This design was run with a modified .lib file in place of the original IHP SG13G2 PDK's. Gate delays, capacitances and power were changed (see the excerpt below), so these are not the results of the original IHP SG13G2. The PDK's .lef, .gds and wire RC files are unchanged.

--- src/rtl/microwave_ctrl.sv ---
// Cooking sequencer between keypad/door front end and the MS_Timer datapath:
// digit loads, start/stop/door FSM, one-second tick prescaler and completion beep.
module microwave_ctrl #(
   parameter int unsigned TICK_DIV    = 50_000_000,
   parameter int unsigned BEEP_CYCLES = 100_000_000,
   parameter int unsigned MAX_DIGITS  = 3
) (
   input  logic       clock,
   input  logic       clrn,
   input  logic       key_valid,
   input  logic [3:0] key_code,
   input  logic       start,
   input  logic       stop,
   input  logic       door_closed,
   input  logic       timer_zero,
   output logic       load_n,
   output logic [3:0] data,
   output logic       timer_clr_n,
   output logic       timer_en,
   output logic       mag_on,
   output logic       beep,
   output logic [2:0] state
);

   typedef enum logic [2:0] {
      S_IDLE  = 3'd0,
      S_ENTRY = 3'd1,
      S_COOK  = 3'd2,
      S_PAUSE = 3'd3,
      S_DONE  = 3'd4
   } state_e;

   localparam int unsigned PW = (TICK_DIV > 1) ? $clog2(TICK_DIV) : 1;
   localparam int unsigned BW = (BEEP_CYCLES > 0) ? $clog2(BEEP_CYCLES + 1) : 1;
   localparam int unsigned DW = (MAX_DIGITS > 0) ? $clog2(MAX_DIGITS + 1) : 1;

   localparam logic [PW-1:0] PRESC_LAST = PW'(TICK_DIV - 1);
   localparam logic [BW-1:0] BEEP_LAST  = BW'(BEEP_CYCLES - 1);
   localparam logic [DW-1:0] DIGIT_MAX  = DW'(MAX_DIGITS);

   state_e          state_q, state_d;
   logic [PW-1:0]   presc_q, presc_d;
   logic [BW-1:0]   beep_cnt_q, beep_cnt_d;
   logic [DW-1:0]   digits_q, digits_d;
   logic            load_n_q, load_n_d;
   logic [3:0]      data_q, data_d;
   logic            clr_n_q, clr_n_d;
   logic            en_q, en_d;
   logic            mag_q, mag_d;
   logic            beep_q, beep_d;

   logic            key_ok;
   logic            load_go;
   logic            cook_stay;
   logic            clear_req;

   assign key_ok    = key_valid && (key_code <= 4'd9) && (digits_q < DIGIT_MAX);
   assign cook_stay = (state_q == S_COOK) && (state_d == S_COOK);
   // A digit is only taken when the FSM settles in ENTRY, so stop/start win over keys.
   assign load_go   = ((state_q == S_IDLE) || (state_q == S_ENTRY)) &&
                      (state_d == S_ENTRY) && key_ok;
   assign clear_req = (stop && ((state_q == S_IDLE) || (state_q == S_ENTRY) ||
                                (state_q == S_PAUSE))) ||
                      ((state_q == S_COOK) && (state_d == S_DONE));

   // State and output registers.
   always_ff @(posedge clock or negedge clrn) begin
      if (!clrn) begin
         state_q    <= S_IDLE;
         presc_q    <= '0;
         beep_cnt_q <= '0;
         digits_q   <= '0;
         load_n_q   <= 1'b1;
         data_q     <= 4'd0;
         clr_n_q    <= 1'b0;
         en_q       <= 1'b0;
         mag_q      <= 1'b0;
         beep_q     <= 1'b0;
      end else begin
         // NOTE: non-blocking assignments so every register samples pre-edge values.
         state_q    <= state_d;
         presc_q    <= presc_d;
         beep_cnt_q <= beep_cnt_d;
         digits_q   <= digits_d;
         load_n_q   <= load_n_d;
         data_q     <= data_d;
         clr_n_q    <= clr_n_d;
         en_q       <= en_d;
         mag_q      <= mag_d;
         beep_q     <= beep_d;
      end
   end

   // Next-state logic.
   always_comb begin
      // NOTE: default assignment first so no path leaves state_d unassigned (no latch).
      state_d = state_q;
      unique case (state_q)
         S_IDLE: begin
            if (!stop && key_ok) state_d = S_ENTRY;
         end
         S_ENTRY: begin
            if (stop)                                        state_d = S_IDLE;
            else if (start && door_closed && !timer_zero)    state_d = S_COOK;
         end
         S_COOK: begin
            if (timer_zero)                  state_d = S_DONE;
            else if (stop || !door_closed)   state_d = S_PAUSE;
         end
         S_PAUSE: begin
            if (stop)                        state_d = S_IDLE;
            else if (start && door_closed)   state_d = S_COOK;
         end
         S_DONE: begin
            if (stop || key_valid || !door_closed || (beep_cnt_q == BEEP_LAST))
               state_d = S_IDLE;
         end
         default: state_d = S_IDLE;
      endcase
   end

   // Registered-output and datapath next values.
   always_comb begin
      load_n_d   = ~load_go;
      data_d     = load_go ? key_code : data_q;
      clr_n_d    = ~clear_req;
      mag_d      = (state_d == S_COOK);
      beep_d     = (state_d == S_DONE);
      en_d       = cook_stay && (presc_q == PRESC_LAST);

      digits_d = digits_q;
      if (state_d == S_IDLE)  digits_d = '0;
      else if (load_go)       digits_d = digits_q + 1'b1;

      // Prescaler restarts on a fresh cook and only advances while cooking continues,
      // so a pause keeps the tick phase.
      presc_d = presc_q;
      if ((state_q == S_ENTRY) && (state_d == S_COOK))
         presc_d = '0;
      else if (cook_stay)
         presc_d = (presc_q == PRESC_LAST) ? '0 : presc_q + 1'b1;

      beep_cnt_d = '0;
      if ((state_q == S_DONE) && (state_d == S_DONE))
         beep_cnt_d = beep_cnt_q + 1'b1;
   end

   assign state       = state_q;
   assign load_n      = load_n_q;
   assign data        = data_q;
   assign timer_clr_n = clr_n_q;
   assign timer_en    = en_q;
   assign mag_on      = mag_q;
   assign beep        = beep_q;

endmodule
--- config.mk ---
export PLATFORM = ihp-sg13g2
export DESIGN_NAME = microwave_ctrl
export DESIGN_NICKNAME = d
export VERILOG_FILES = /design/src/rtl/microwave_ctrl.sv
export SDC_FILE = /design/constraint.sdc
export NUM_CORES = 1
export LEC_CHECK = 0
export BUFFER_PORTS_ARGS = -buffer_cell sg13g2_buf_2
export CAP_MARGIN = 15
export CORE_ASPECT_RATIO = 1.5
export CORE_UTILIZATION = 40
export DETAILED_ROUTE_END_ITERATION = 16
export GPL_TIMING_DRIVEN = 0
export LIB_FILES = /design/modified/sg13g2_stdcell_typ_1p20V_25C.lib
export PLACE_DENSITY = 0.61
export SETUP_SLACK_MARGIN = 0.02
export SLEW_MARGIN = 20
export SYNTH_ARGS = -nofsm -noshare
export SYNTH_HDL_FRONTEND = slang
export SYNTH_SLANG_ARGS = --single-unit
--- constraint.sdc ---
create_clock -name clock -period 4.3 [get_ports clock]
set_clock_uncertainty 0.05 [all_clocks]
set_input_delay 0.86 -clock clock [delete_from_list [all_inputs] [get_ports clock]]
set_output_delay 0.86 -clock clock [all_outputs]
set_load 0.02 [all_outputs]
--- ihp-sg13g2_excerpts/config.mk ---
# Excerpt of ihp-sg13g2/config.mk
# The design's config.mk overrides what is set with ?=.
export DONT_USE_CELLS += \
sg13g2_lgcp_1 \
sg13g2_sighold \
sg13g2_slgcp_1 \
sg13g2_dfrbp_2
export MIN_ROUTING_LAYER    ?= Metal2
export MAX_ROUTING_LAYER    ?= Metal5
--- ihp-sg13g2_excerpts/tech.lef ---
# Excerpt of ihp-sg13g2/lef/sg13g2_tech.lef
LAYER Metal1
  TYPE ROUTING ;
  DIRECTION HORIZONTAL ;
  PITCH 0.42 ;
  WIDTH 0.16 ;
END Metal1
LAYER Metal2
  TYPE ROUTING ;
  DIRECTION VERTICAL ;
  PITCH 0.48 ;
  WIDTH 0.20 ;
END Metal2
LAYER Metal3
  TYPE ROUTING ;
  DIRECTION HORIZONTAL ;
  PITCH 0.42 ;
  WIDTH 0.20 ;
END Metal3
LAYER Metal4
  TYPE ROUTING ;
  DIRECTION VERTICAL ;
  PITCH 0.48 ;
  WIDTH 0.20 ;
END Metal4
LAYER Metal5
  TYPE ROUTING ;
  DIRECTION HORIZONTAL ;
  PITCH 0.42 ;
  WIDTH 0.20 ;
END Metal5
# Excerpt of ihp-sg13g2/lef/sg13g2_stdcell.lef
SITE CoreSite
  CLASS CORE ;
  SIZE 0.48 BY 3.78 ;
END CoreSite
--- ihp-sg13g2_excerpts/setRC.tcl ---
# Excerpt of ihp-sg13g2/setRC.tcl
# Resistance in kohm and capacitance in pF, per um of wire. Final timing uses extracted values instead.
set_layer_rc -layer Metal2 -resistance 2.53519E-03 -capacitance 1.69121E-04
set_layer_rc -layer Metal3 -resistance 1.54329E-03 -capacitance 1.82832E-04
set_layer_rc -layer Metal4 -resistance 6.31424E-04 -capacitance 1.66454E-04
set_layer_rc -layer Metal5 -resistance 6.84051E-04 -capacitance 8.57431E-05
set_wire_rc -signal -resistance 2.07259E-03 -capacitance 1.73072E-04
set_wire_rc -clock -resistance 2.48603E-03 -capacitance 1.44812E-04
--- ihp-sg13g2_excerpts/modified/cells.lib ---
/* modified .lib (not the original values) */
/* An excerpt, not the whole library; the values are the modified ones that the flow read. It holds,
   for a selection of cell families, the type with the most instances after synthesis of the first
   run. Some cells of the worst setup path after synthesis of the first run are included. Delay
   tables are given for some arcs of that path, cut to the rows and columns near its slews and
   loads. Of an arc's conditions, only those that set its delay on the path are kept. Further tables
   are examples, with their first few index points only. Everything else is left out. */
/* /design/modified/sg13g2_stdcell_typ_1p20V_25C.lib (modified) */
library (sg13g2_stdcell_typ_1p20V_25C) {
  delay_model : table_lookup;
  capacitive_load_unit (1,pf);
  leakage_power_unit : "1pW";
  time_unit : "1ns";
  voltage_unit : "1V";
  nom_voltage : 1.2;
  power_lut_template (POWER_7x7ds1) {
    variable_1 : input_transition_time;
    variable_2 : total_output_net_capacitance;
  }
  lu_table_template (TIMING_DELAY_7x7ds1) {
    variable_1 : input_net_transition;
    variable_2 : total_output_net_capacitance;
  }
  power_lut_template (passive_POWER_7x1ds1) {
    variable_1 : input_transition_time;
  }
  cell (sg13g2_a21o_1) {
    area : 12.7008;
    pin (X) {
      direction : "output";
      function : "((A1*A2)+B1)";
      timing () {
        related_pin : "A1";
        timing_sense : positive_unate;
        timing_type : combinational;
        when : "!B1";
        cell_rise (TIMING_DELAY_7x7ds1) {
          index_1 ("0.174, 0.3294");
          index_2 ("0.001, 0.0234, 0.039");
          values ( \
            "0.196052, 0.295328, 0.356084", \
            "0.247731, 0.348894, 0.409922" \
          );
        }
      }
    }
    pin (A1) {
      direction : "input";
      capacitance : 0.00353285;
    }
    pin (A2) {
      direction : "input";
      capacitance : 0.00364954;
    }
    pin (B1) {
      direction : "input";
      capacitance : 0.00342112;
    }
  }
  cell (sg13g2_a21oi_1) {
    area : 9.072;
    cell_leakage_power : 97.3055;
    pin (Y) {
      direction : "output";
      function : "!((A1*A2)+B1)";
      timing () {
        related_pin : "A1";
        timing_sense : negative_unate;
        timing_type : combinational;
        cell_fall (TIMING_DELAY_7x7ds1) {
          index_1 ("0.0186, 0.0966, 0.174");
          index_2 ("0.001, 0.0234, 0.039");
          values ( \
            "0.0544923, 0.185302, 0.273658", \
            "0.094713, 0.243276, 0.33243", \
            "0.119875, 0.294266, 0.388379" \
          );
        }
      }
    }
    pin (A1) {
      direction : "input";
      capacitance : 0.0039181;
    }
    pin (A2) {
      direction : "input";
      capacitance : 0.00396434;
    }
    pin (B1) {
      direction : "input";
      capacitance : 0.00374178;
    }
  }
  cell (sg13g2_and4_1) {
    area : 14.5152;
    cell_leakage_power : 124.565;
    pin (X) {
      direction : "output";
      function : "(A*B*C*D)";
      timing () {
        related_pin : "A";
        timing_sense : positive_unate;
        timing_type : combinational;
        cell_rise (TIMING_DELAY_7x7ds1) {
          index_1 ("0.0186, 0.0966");
          index_2 ("0.001, 0.0234");
          values ( \
            "0.159296, 0.27531", \
            "0.201404, 0.318378" \
          );
        }
      }
    }
    pin (A) {
      direction : "input";
      capacitance : 0.00293851;
    }
    pin (B) {
      direction : "input";
      capacitance : 0.00309478;
    }
    pin (C) {
      direction : "input";
      capacitance : 0.00308908;
    }
    pin (D) {
      direction : "input";
      capacitance : 0.00309895;
    }
  }
  cell (sg13g2_buf_1) {
    area : 7.2576;
    cell_leakage_power : 82.7377;
    pin (X) {
      direction : "output";
      function : "A";
      timing () {
        related_pin : "A";
        timing_sense : positive_unate;
        timing_type : combinational;
        cell_rise (TIMING_DELAY_7x7ds1) {
          index_1 ("0.0186, 0.0966, 0.174");
          index_2 ("0.001, 0.0234, 0.039");
          values ( \
            "0.0397607, 0.092252, 0.127113", \
            "0.0663794, 0.119382, 0.1543", \
            "0.0830304, 0.136623, 0.171474" \
          );
        }
      }
    }
    pin (A) {
      direction : "input";
      capacitance : 0.00296504;
    }
  }
  cell (sg13g2_dfrbpq_1) {
    area : 48.9888;
    cell_leakage_power : 336.941;
    pin (Q) {
      direction : "output";
      function : "IQ";
      timing () {
        related_pin : "CLK";
        timing_sense : non_unate;
        timing_type : rising_edge;
        cell_rise (TIMING_DELAY_7x7ds1) {
          index_1 ("0.0186, 0.0966, 0.174");
          index_2 ("0.001, 0.0234");
          values ( \
            "0.140681, 0.1994", \
            "0.174495, 0.233732", \
            "0.197597, 0.256725" \
          );
        }
      }
    }
    pin (CLK) {
      direction : "input";
      capacitance : 0.00252041;
      internal_power () {
        rise_power (passive_POWER_7x1ds1) {
          index_1 ("0.0186, 0.0966");
          values ( \
            "0.0132562, 0.0127926" \
          );
        }
      }
    }
    pin (D) {
      direction : "input";
      capacitance : 0.00129185;
    }
    pin (RESET_B) {
      direction : "input";
      capacitance : 0.00462886;
    }
    ff (IQ,IQN) {
      clear : "RESET_B'";
      clocked_on : "CLK";
      next_state : "D";
    }
  }
  cell (sg13g2_inv_1) {
    area : 5.4432;
    cell_leakage_power : 40.9521;
    pin (Y) {
      direction : "output";
      function : "!(A)";
      timing () {
        related_pin : "A";
        timing_sense : negative_unate;
        timing_type : combinational;
        cell_rise (TIMING_DELAY_7x7ds1) {
          index_1 ("0.0186, 0.0966");
          index_2 ("0.001, 0.0234");
          values ( \
            "0.0197421, 0.081501", \
            "0.0382401, 0.122284" \
          );
        }
      }
    }
    pin (A) {
      direction : "input";
      capacitance : 0.00318287;
    }
  }
  cell (sg13g2_mux2_1) {
    area : 18.144;
    cell_leakage_power : 152.73;
    pin (X) {
      direction : "output";
      function : "(!S*A0)+(S*A1)";
      timing () {
        related_pin : "A0";
        timing_sense : positive_unate;
        timing_type : combinational;
        cell_rise (TIMING_DELAY_7x7ds1) {
          index_1 ("0.0186, 0.0966");
          index_2 ("0.001, 0.0234");
          values ( \
            "0.0832059, 0.157582", \
            "0.120608, 0.195335" \
          );
        }
      }
    }
    pin (A0) {
      direction : "input";
      capacitance : 0.00266933;
    }
    pin (A1) {
      direction : "input";
      capacitance : 0.00276923;
    }
    pin (S) {
      direction : "input";
      capacitance : 0.0048483;
    }
  }
  cell (sg13g2_nand3_1) {
    area : 9.072;
    cell_leakage_power : 82.8256;
    pin (Y) {
      direction : "output";
      function : "!(A*B*C)";
    }
    pin (A) {
      direction : "input";
      capacitance : 0.0037437;
    }
    pin (B) {
      direction : "input";
      capacitance : 0.00391234;
    }
    pin (C) {
      direction : "input";
      capacitance : 0.00387292;
    }
  }
  cell (sg13g2_nand4_1) {
    area : 10.8864;
    pin (Y) {
      direction : "output";
      function : "!(A*B*C*D)";
      timing () {
        related_pin : "D";
        timing_sense : negative_unate;
        timing_type : combinational;
        cell_fall (TIMING_DELAY_7x7ds1) {
          index_1 ("0.0186, 0.0966, 0.174");
          index_2 ("0.0234, 0.039");
          values ( \
            "0.268717, 0.394942", \
            "0.298685, 0.425282", \
            "0.322839, 0.449991" \
          );
        }
      }
    }
    pin (A) {
      direction : "input";
      capacitance : 0.00373234;
    }
    pin (B) {
      direction : "input";
      capacitance : 0.00391344;
    }
    pin (C) {
      direction : "input";
      capacitance : 0.00393779;
    }
    pin (D) {
      direction : "input";
      capacitance : 0.00389914;
    }
  }
  cell (sg13g2_nor2_1) {
    area : 7.2576;
    cell_leakage_power : 72.9727;
    pin (Y) {
      direction : "output";
      function : "!(A+B)";
      internal_power () {
        related_pin : "B";
        rise_power (POWER_7x7ds1) {
          index_1 ("0.0186, 0.0966");
          index_2 ("0.001, 0.0234");
          values ( \
            "0.00304878, 0.00361903", \
            "0.00293493, 0.00327331" \
          );
        }
      }
    }
    pin (A) {
      direction : "input";
      capacitance : 0.00370963;
    }
    pin (B) {
      direction : "input";
      capacitance : 0.00356125;
    }
  }
  cell (sg13g2_nor3_1) {
    area : 9.072;
    pin (Y) {
      direction : "output";
      function : "!(A+B+C)";
      timing () {
        related_pin : "A";
        timing_sense : negative_unate;
        timing_type : combinational;
        cell_rise (TIMING_DELAY_7x7ds1) {
          index_1 ("0.0186, 0.0966, 0.174");
          index_2 ("0.001, 0.0234");
          values ( \
            "0.0806049, 0.289382", \
            "0.107457, 0.318133", \
            "0.123765, 0.340917" \
          );
        }
      }
    }
    pin (A) {
      direction : "input";
      capacitance : 0.0036734;
    }
    pin (B) {
      direction : "input";
      capacitance : 0.00368716;
    }
    pin (C) {
      direction : "input";
      capacitance : 0.00353649;
    }
  }
  cell (sg13g2_o21ai_1) {
    area : 9.072;
    cell_leakage_power : 151.968;
    pin (Y) {
      direction : "output";
      function : "!((A1+A2)*B1)";
      timing () {
        related_pin : "A1";
        timing_sense : negative_unate;
        timing_type : combinational;
        cell_rise (TIMING_DELAY_7x7ds1) {
          index_1 ("0.0186, 0.0966");
          index_2 ("0.001, 0.0234, 0.039");
          values ( \
            "0.051468, 0.172193, 0.254858", \
            "0.0734182, 0.197145, 0.280027" \
          );
        }
      }
    }
    pin (A1) {
      direction : "input";
      capacitance : 0.00370871;
    }
    pin (A2) {
      direction : "input";
      capacitance : 0.00367466;
    }
    pin (B1) {
      direction : "input";
      capacitance : 0.00353059;
    }
  }
  cell (sg13g2_or3_1) {
    area : 12.7008;
    cell_leakage_power : 97.5384;
    pin (X) {
      direction : "output";
      function : "(A+B+C)";
      timing () {
        related_pin : "A";
        timing_sense : positive_unate;
        timing_type : combinational;
        cell_rise (TIMING_DELAY_7x7ds1) {
          index_1 ("0.0186, 0.0966, 0.174");
          index_2 ("0.001, 0.0234, 0.039");
          values ( \
            "0.0632653, 0.129553, 0.172389", \
            "0.103333, 0.170007, 0.212804", \
            "0.130574, 0.198319, 0.241078" \
          );
        }
      }
    }
    pin (A) {
      direction : "input";
      capacitance : 0.0025164;
    }
    pin (B) {
      direction : "input";
      capacitance : 0.0024518;
    }
    pin (C) {
      direction : "input";
      capacitance : 0.00233099;
    }
  }
  cell (sg13g2_xnor2_1) {
    area : 14.5152;
    cell_leakage_power : 159.709;
    pin (Y) {
      direction : "output";
      function : "!(A^B)";
      timing () {
        related_pin : "A";
        timing_sense : non_unate;
        timing_type : combinational;
        cell_rise (TIMING_DELAY_7x7ds1) {
          index_1 ("0.0186, 0.0966, 0.174");
          index_2 ("0.001, 0.0234, 0.039");
          values ( \
            "0.0489565, 0.167773, 0.248712", \
            "0.073744, 0.196725, 0.277991", \
            "0.0891425, 0.22173, 0.303699" \
          );
        }
      }
      internal_power () {
        related_pin : "B";
        rise_power (POWER_7x7ds1) {
          index_1 ("0.0186, 0.0966");
          index_2 ("0.001, 0.0234");
          values ( \
            "0.00867058, 0.00863454", \
            "0.00830304, 0.00847488" \
          );
        }
      }
    }
    pin (A) {
      direction : "input";
      capacitance : 0.00713967;
    }
    pin (B) {
      direction : "input";
      capacitance : 0.00646215;
    }
  }
}
# results with the modified .lib
# Use of the excerpt's cells after synthesis of the first run
[synth_cells_by_type]
columns = ["cell", "n", "area_um2"]
rows = [
  ["dfrbpq_1", 66, 3233.3],
  ["nor2_1", 50, 362.9],
  ["nand3_1", 27, 244.9],
  ["xnor2_1", 22, 319.3],
  ["inv_1", 18, 98.0],
  ["nand4_1", 16, 174.2],
  ["o21ai_1", 15, 136.1],
  ["a21oi_1", 14, 127.0],
  ["buf_1", 13, 94.3],
  ["and4_1", 11, 159.7],
  ["nor3_1", 9, 81.6],
  ["mux2_1", 7, 127.0],
  ["a21o_1", 6, 76.2],
  ["or3_1", 5, 63.5],
  ["types not in the excerpt (16)", 95, 1021.5],
  ["total", 374, 6319.5],
]

# Worst setup path after synthesis of the first run, arc by arc
# OpenSTA, ideal clock, no wires.
[synth_launch]
kind = "input port to flip-flop"
port_arrival_ns = 0.8600
[synth_arcs]
columns = ["cell", "arc", "edge_in_out", "input_slew_ns", "fanout", "load_cap_pF", "arc_delay_ns", "t_out_ns"]
rows = [
  ["nor3_1", "A to Y", "fall to rise", 0.0000, 2, 0.0072, 0.1321, 0.9921],
  ["nand4_1", "D to Y", "rise to fall", 0.1499, 7, 0.0281, 0.3538, 1.3459],
  ["a21oi_2", "A2 to Y", "fall to rise", 0.3499, 7, 0.0278, 0.3098, 1.6558],
  ["a21o_1", "A1 to X", "rise to rise", 0.2379, 1, 0.0039, 0.2302, 1.8859],
  ["a21oi_1", "A1 to Y", "rise to fall", 0.0519, 1, 0.0013, 0.0735, 1.9595],
]
[synth_path_end]
arrival_time_ns = 1.9595
required_time_ns = 4.1251
setup_slack_ns = 2.1656

# results with the modified .lib
==> results of run 1 <==
[layer usage]
metal,vias up,track usage [%],part of all wire (%)
Metal2,1225,16.9,61
Metal1,1507,-,-
Metal3,41,8.17,37
Metal4,0,0.339,2.6
Metal5,-,0,0
[synth_stat cells (all sizes together), types with 2 or more instances]
cell type and instances:
mux2 7, inv 18, dfrbpq 66, o21ai 15, and4 11, a21o 6
or4 4, a21oi 15, nand2b 9, and2 9, nor2b 3, a221oi 4
and3 4, xnor2 22, nor2 50, xor2 12, nand2 27, nor3 9
nor4 16, nand3 27, nand4 16, buf 13, or3 5, or2 2
nand3b 3
[stage by stage]
step | utilization [%] | instance area [um2] | instances | worst slack (ns)
after CTS | 48.6 | 7520 | 447 | 1.95
after global placement | 42.2 | 6520 | 396 | 1.70
after global routing | 48.6 | 7520 | 447 | 1.78
after detailed placement | 43.1 | 6660 | 416 | 1.64
final | 48.6 | 7520 | 447 | 1.95
after floorplan | - | 6320 | 374 | 2.17
[worst max-delay path, delay by kind of cell]
| family | cells | cell delay [ns] |
|---|---|---|
| buffers and inverters | 1 | 0.07 |
| AND/OR/NAND/NOR | 2 | 0.68 |
| AO/OA/AOI/OAI | 3 | 0.81 |
[cell families after synthesis]
group | after synthesis | share of synthesized area (%)
and+or+nand+nor | 195 | 29.3
DFF | 66 | 51.2
AOI/OAI and AO/OA | 41 | 6.69
xor gates and xnor gates | 34 | 7.81
buffers and inverters | 31 | 3.04
muxes | 7 | 2.01
[state kept, by name, indices dropped and copies added, names as in the netlist]
name	cells
beep	1
beep_cnt_q	27
data	4
digits_q	2
load_n	1
mag_on	1
presc_q	26
state	2
timer_clr_n	1
timer_en	1
[worst max path at each step]
stage,startpoint,end,slack (ns),cells after the start
floorplan,timer_zero,presc_q[15],2.17,5
global placement,door_closed,presc_q[15],1.70,6
detailed placement,door_closed,presc_q[15],1.64,6
CTS,door_closed,presc_q[15],1.95,6
global route,timer_zero,presc_q[15],1.78,6
finish,door_closed,presc_q[15],1.95,6
[placed cells by master, fill, tap and decap left out, types with 6 or more instances in the layout]
| cell type | n |
|---|---|
| nand3_1 | 27 |
| inv_1 | 18 |
| buf_2 | 22 |
| and2_1 | 8 |
| nand2_1 | 27 |
| nor3_1 | 9 |
| nand2b_1 | 9 |
| and4_1 | 11 |
| nor4_1 | 13 |
| xnor2_1 | 22 |
| buf_16 | 16 |
| buf_1 | 47 |
| o21ai_1 | 15 |
| nand4_1 | 16 |
| a21o_1 | 6 |
| mux2_1 | 7 |
| nor2_1 | 50 |
| xor2_1 | 12 |
| a21oi_1 | 14 |
| dfrbpq_1 | 66 |
[power groups by stage]
stage / Sequential [mW] / Clock [mW] / Combinational (mW)
floorplan: 1.11 / 0 / 0.0588
detailed placement: 1.10 / 0 / 0.121
global route: 1.10 / 1.19 / 0.131
finish: 1.10 / 1.15 / 0.119
CTS: 1.10 / 1.16 / 0.121
global placement: 1.11 / 0 / 0.112
[final cells by class]
class,count,area (um2),share of cell area [%]
repair buffers,42,345,4.59
inverters,18,98.0,1.30
clock buffers,31,851,11.3
flip-flops and latches,66,3230,43.0
plain buffers,13,94.3,1.26
multi-input cells,277,2890,38.5
==> results.yml, run 1 <==
outcome:
  status: "finished, violations left"
  violations: "max-fanout violations"
power:
  clockPowerShare_pct: 48.6
  p_int_mw: 2.03
  p_per_area_nw_per_um2: 315
  pwr-share-seq_pct: 46.4
  power_mw: 2.37
  p_switching_mw: 0.332
  swShare_pct: 14.1
  combinationalPowerShare_pct: 5.0
  peakVddDrop_v: 0.00276
  total_leakage_power_nw: 363
routing:
  drt_iter0_markers: 148
  drtPass1Iterations: 4
  wl_per_cell_um: 24.4
  metal2_length_um: 6630
  wirelength_um: 10900
  wl_metal3_um: 4020
  viasPerCell: 6.20
  drc: 0
  ant_nets: 0
  metal4_length_um: 279
  vias: 2773
synth:
  yosysTopAreaCell: "dfrbpq_1"
  synth_area_um2: 6320
  seq_area_frac_synth_pct: 51.2
  ys_warn_count: 1
  syn_nets: 385
  synth_top_area_share_pct: 51.2
  synth_cells: 374
  ys_types: 30
  ys.flop_type: "dfrbpq_1"
  avgSynthCellArea_um2: 16.9
  synth_seq_cells: 66
  synth_area_leaders: "dfrbpq_1 (51%), nor2_1 (5.7%), xnor2_1 (5.1%), nand3_1 (3.9%), nand2_1 (3.1%)"
global_routing:
  grt_max_degree: 17
  overflow: 0
  grt_pass1_vias: 2837
  grt_usage_pct: 6.07
  grt_pass1_wl_um: 17600
  antenna_found_initial: 0
setup_path:
  cp_slowest_cell: "nand4_1"
  r2r-start: "state[1]"
  max_stage_delay_ns: 0.49
  cp_cell_sequence: "buf_2, and2_2, nand4_1, a21oi_2, a21o_1, a21oi_1"
  timing.rr.end: "presc_q[15]"
  end_kind: "flop"
  critPathKind: "in2reg"
  rr_worst_depth: 6
  reg2reg_slack_ns: 2.36
  cp-start-kind: "input pin"
  cp.required_ns: 4.38
  cp.arrival_ns: 2.43
  path_max_fanout: 7
die:
  die_area_um2: 26000
  pin_count: 23
  initial_core_util_pct: 40.9
  rows: 40
  core_um2: 15500
  n_tap_cell: 0
  fp.dieW_um: 138
  die_h_um: 189
sta:
  hold_viol: 0
  rsz0062_at_grt: "no"
  fin_setup_tns_ns: 0
  finalCritPeriodShare_pct: 54.7
  slew_viol_final: 0
  tightestPinTransition_ns: 0.551
  hold_slack_ns: 0.225
  setup_violations: 0
  slew_headroom_pct: 78.0
  period_minus_slack_ns: 2.35
  drv_fanout: 1
  max_freq_ghz: 0.425
clocking:
  clk_path_buf_depth: 2
  cts_hold_buffers: 0
  clock_latency_ns: 0.26
  cts.sinks: 66
  htreeDepth: 4
  clk_pin_slew_ns: 0.02
  cts-root-buf: "buf_8"
  postCtsSetupBuffers: 0
  cts_tree: "done"
  ctsResizeCount: 0
  numCtsBuffers: 17
place:
  gp_congestion: 0.460
  post-dp-hpwl_um: 8200
  port_buffers: 22
final_layout:
  area_delta_synth_final_pct: 18.9
  diodes: 0
  final_layout_size_suffix_gt1_share_pct: 10.1
  nets: 446
  nFillCells: 891
min_path:
  holdCritStartpoint: "presc_q[25]"
  hold_end: "presc_q[25]"
  whs_path_depth: 2
  min_path_type: "reg2reg"
flow_run:
  max_cap_violations: 0
No activity file was read; power rests on OpenSTA's default activity.
==> inputs of run 2 (changes only) <==
--- a/config.mk
+++ b/config.mk
@@ -12,7 +12,7 @@
 export DETAILED_ROUTE_END_ITERATION = 16
 export GPL_TIMING_DRIVEN = 0
 export LIB_FILES = /design/modified/sg13g2_stdcell_typ_1p20V_25C.lib
-export PLACE_DENSITY = 0.61
+export PLACE_DENSITY = 0.63
 export SETUP_SLACK_MARGIN = 0.02
 export SLEW_MARGIN = 20
 export SYNTH_ARGS = -nofsm -noshare
==> constraint.sdc (replaced) <==
create_clock -name clock -period 1.9 [get_ports clock]
set_clock_uncertainty 0.05 [all_clocks]
set_input_delay 0.38 -clock clock [delete_from_list [all_inputs] [get_ports clock]]
set_output_delay 0.38 -clock clock [all_outputs]
set_load 0.02 [all_outputs]
# results with the modified .lib
==> results.yml, run 2 (synthesis gave the netlist of run 1 again) <==
setup_path:
  rr_worst_depth: 10
  timing.rr.end: "presc_q[21]"
  cp.required_ns: 1.97
  end_kind: "flop"
  r2r-start: "state[1]"
  path_max_fanout: 8
  critPathKind: "reg2reg"
  setup.worst_path.end: "presc_q[21]"
  timing.critical_path.from: "state[1]"
  cp_cell_sequence: "buf_1, nor2b_2, and4_1, buf_1, buf_2, o21ai_1, buf_1, buf_1, or3_1, a21oi_1"
  reg2reg_slack_ns: 0.19
  worst_path_most_repeated_cell: "buf_1"
  max_stage_delay_ns: 0.26
  cp_slowest_cell: "and4_1"
  cp-start-kind: "flop"
  cp.arrival_ns: 1.78
global_routing:
  grt_pass1_wl_um: 17700
  grt_pass1_vias: 2885
  antenna_found_initial: 0
  overflow: 0
  grt_max_degree: 17
  grt_usage_pct: 5.98
final_layout:
  final_cell_mix: "dfrbpq_1 (66), buf_1 (51), nor2_1 (49)"
  top_register: "beep_cnt_q"
  largest_reg_flops: 27
  nets: 456
  diodes: 0
  nFillCells: 887
  area_delta_synth_final_pct: 20.4
  final_layout_size_suffix_gt1_share_pct: 11.4
  fin_cells: 457
  final_common_cell: "dfrbpq_1"
die:
  die_area_um2: 26000
  core_um2: 15500
  n_tap_cell: 0
  die_h_um: 189
  pin_count: 23
  rows: 40
  initial_core_util_pct: 40.9
  fp.dieW_um: 138
power:
  peakVddDrop_v: 0.00601
  power_mw: 5.36
  p_per_area_nw_per_um2: 704
  total_leakage_power_nw: 362
sta:
  tightestPinTransition_ns: 0.405
  slew_viol_final: 0
  setup_violations: 0
  max_freq_ghz: 0.586
  hold_viol: 0
  fin_setup_tns_ns: 0
  finalCritPeriodShare_pct: 89.9
  rsz0062_at_grt: "no"
  slew_headroom_pct: 83.8
  hold_slack_ns: 0.229
  drv_fanout: 1
  period_minus_slack_ns: 1.71
outcome:
  status: "finished, violations left"
  violations: "max-fanout violations"
clocking:
  cts_tree: "done"
  clk_pin_slew_ns: 0.02
  clk_path_buf_depth: 2
  cts.sinks: 66
  numCtsBuffers: 17
  clock_latency_ns: 0.27
  cts-root-buf: "buf_8"
  htreeDepth: 4
routing:
  vias: 2891
  ant_nets: 0
  viasPerCell: 6.33
  wirelength_um: 10800
  drc: 0
  drtPass1Iterations: 4
  wl_per_cell_um: 23.6
  drt_iter0_markers: 123
place:
  dpl.cell_count: 416
  port_buffers: 22
  post-dp-hpwl_um: 7950
  gp_congestion: 0.458
flow_run:
  max_cap_violations: 0
min_path:
  min_path_type: "reg2reg"
## run 2: cell count changes in the layout (fill, tap and decap cells not counted)
cell,before,now
buf_4,0,1
buf_2,22,27
buf_1,47,51
nor2_1,50,49
nor2_2,0,1
## run 2: where the power goes
part           total, mW  switching, mW  internal [mW]
clock               2.60          0.565           2.04
combinational      0.273          0.141          0.132
sequential          2.48         0.0492           2.43
## run 2: area by class of cell
| cell class | count | area, um2 | area share, % |
|---|---|---|---|
| sequential | 66 | 3230 | 42.5 |
| multi-input combinational | 277 | 2900 | 38.1 |
| clock buffer | 31 | 851 | 11.2 |
| timing repair buffer | 52 | 434 | 5.70 |
| inverter | 18 | 98.0 | 1.29 |
| buffer | 13 | 94.3 | 1.24 |
## run 2: worst min-delay path by stage
stage	cells past startpoint	slack, ns	to	startpoint
2_1_floorplan	2	0.21	presc_q[25]	presc_q[25]
3_3_place_gp	2	0.22	presc_q[25]	presc_q[25]
3_5_place_dp	2	0.23	presc_q[25]	presc_q[25]
4_1_cts	2	0.23	data[0]	key_code[0]
5_1_grt	2	0.21	data[0]	key_code[0]
6_report	2	0.23	presc_q[25]	presc_q[25]
## run 2: metrics by stage
step | setup WS [ns] | area, um2 | utilization (%)
6_report | 0.192 | 7610 | 49.2
5_1_grt | 0.0434 | 7610 | 49.2
4_1_cts | 0.0392 | 7550 | 48.8
3_5_place_dp | -0.221 | 6660 | 43.1
3_3_place_gp | -0.217 | 6520 | 42.2
2_1_floorplan | 0.246 | 6320 | -
## run 2: routing by layer
layer	GRT usage (%)	wire, um	share of wire, %	vias up
Metal2	17.0	6340	59	1303
Metal4	0	385	3.6	0
Metal5	0	0	0	-
Metal3	8.10	4050	38	59
Metal1	-	-	-	1529
## run 2: timing repair
action                     4_1_cts  5_1_grt
hold endpoints to repair         0        0
hold buffers                     0        0
pin swaps                        2        2
setup buffers                    4        6
gates resized for setup          0        3
setup endpoints to repair        6       24
## run 2: critical path: cells and delay by family (launching register included)
| family | cells | cell delay (ns) |
|---|---|---|
| buffers and inverters | 5 | 0.52 |
| AOI/OAI and AO/OA | 2 | 0.20 |
| and+or+nand+nor | 3 | 0.63 |
| DFF | 1 | 0.17 |
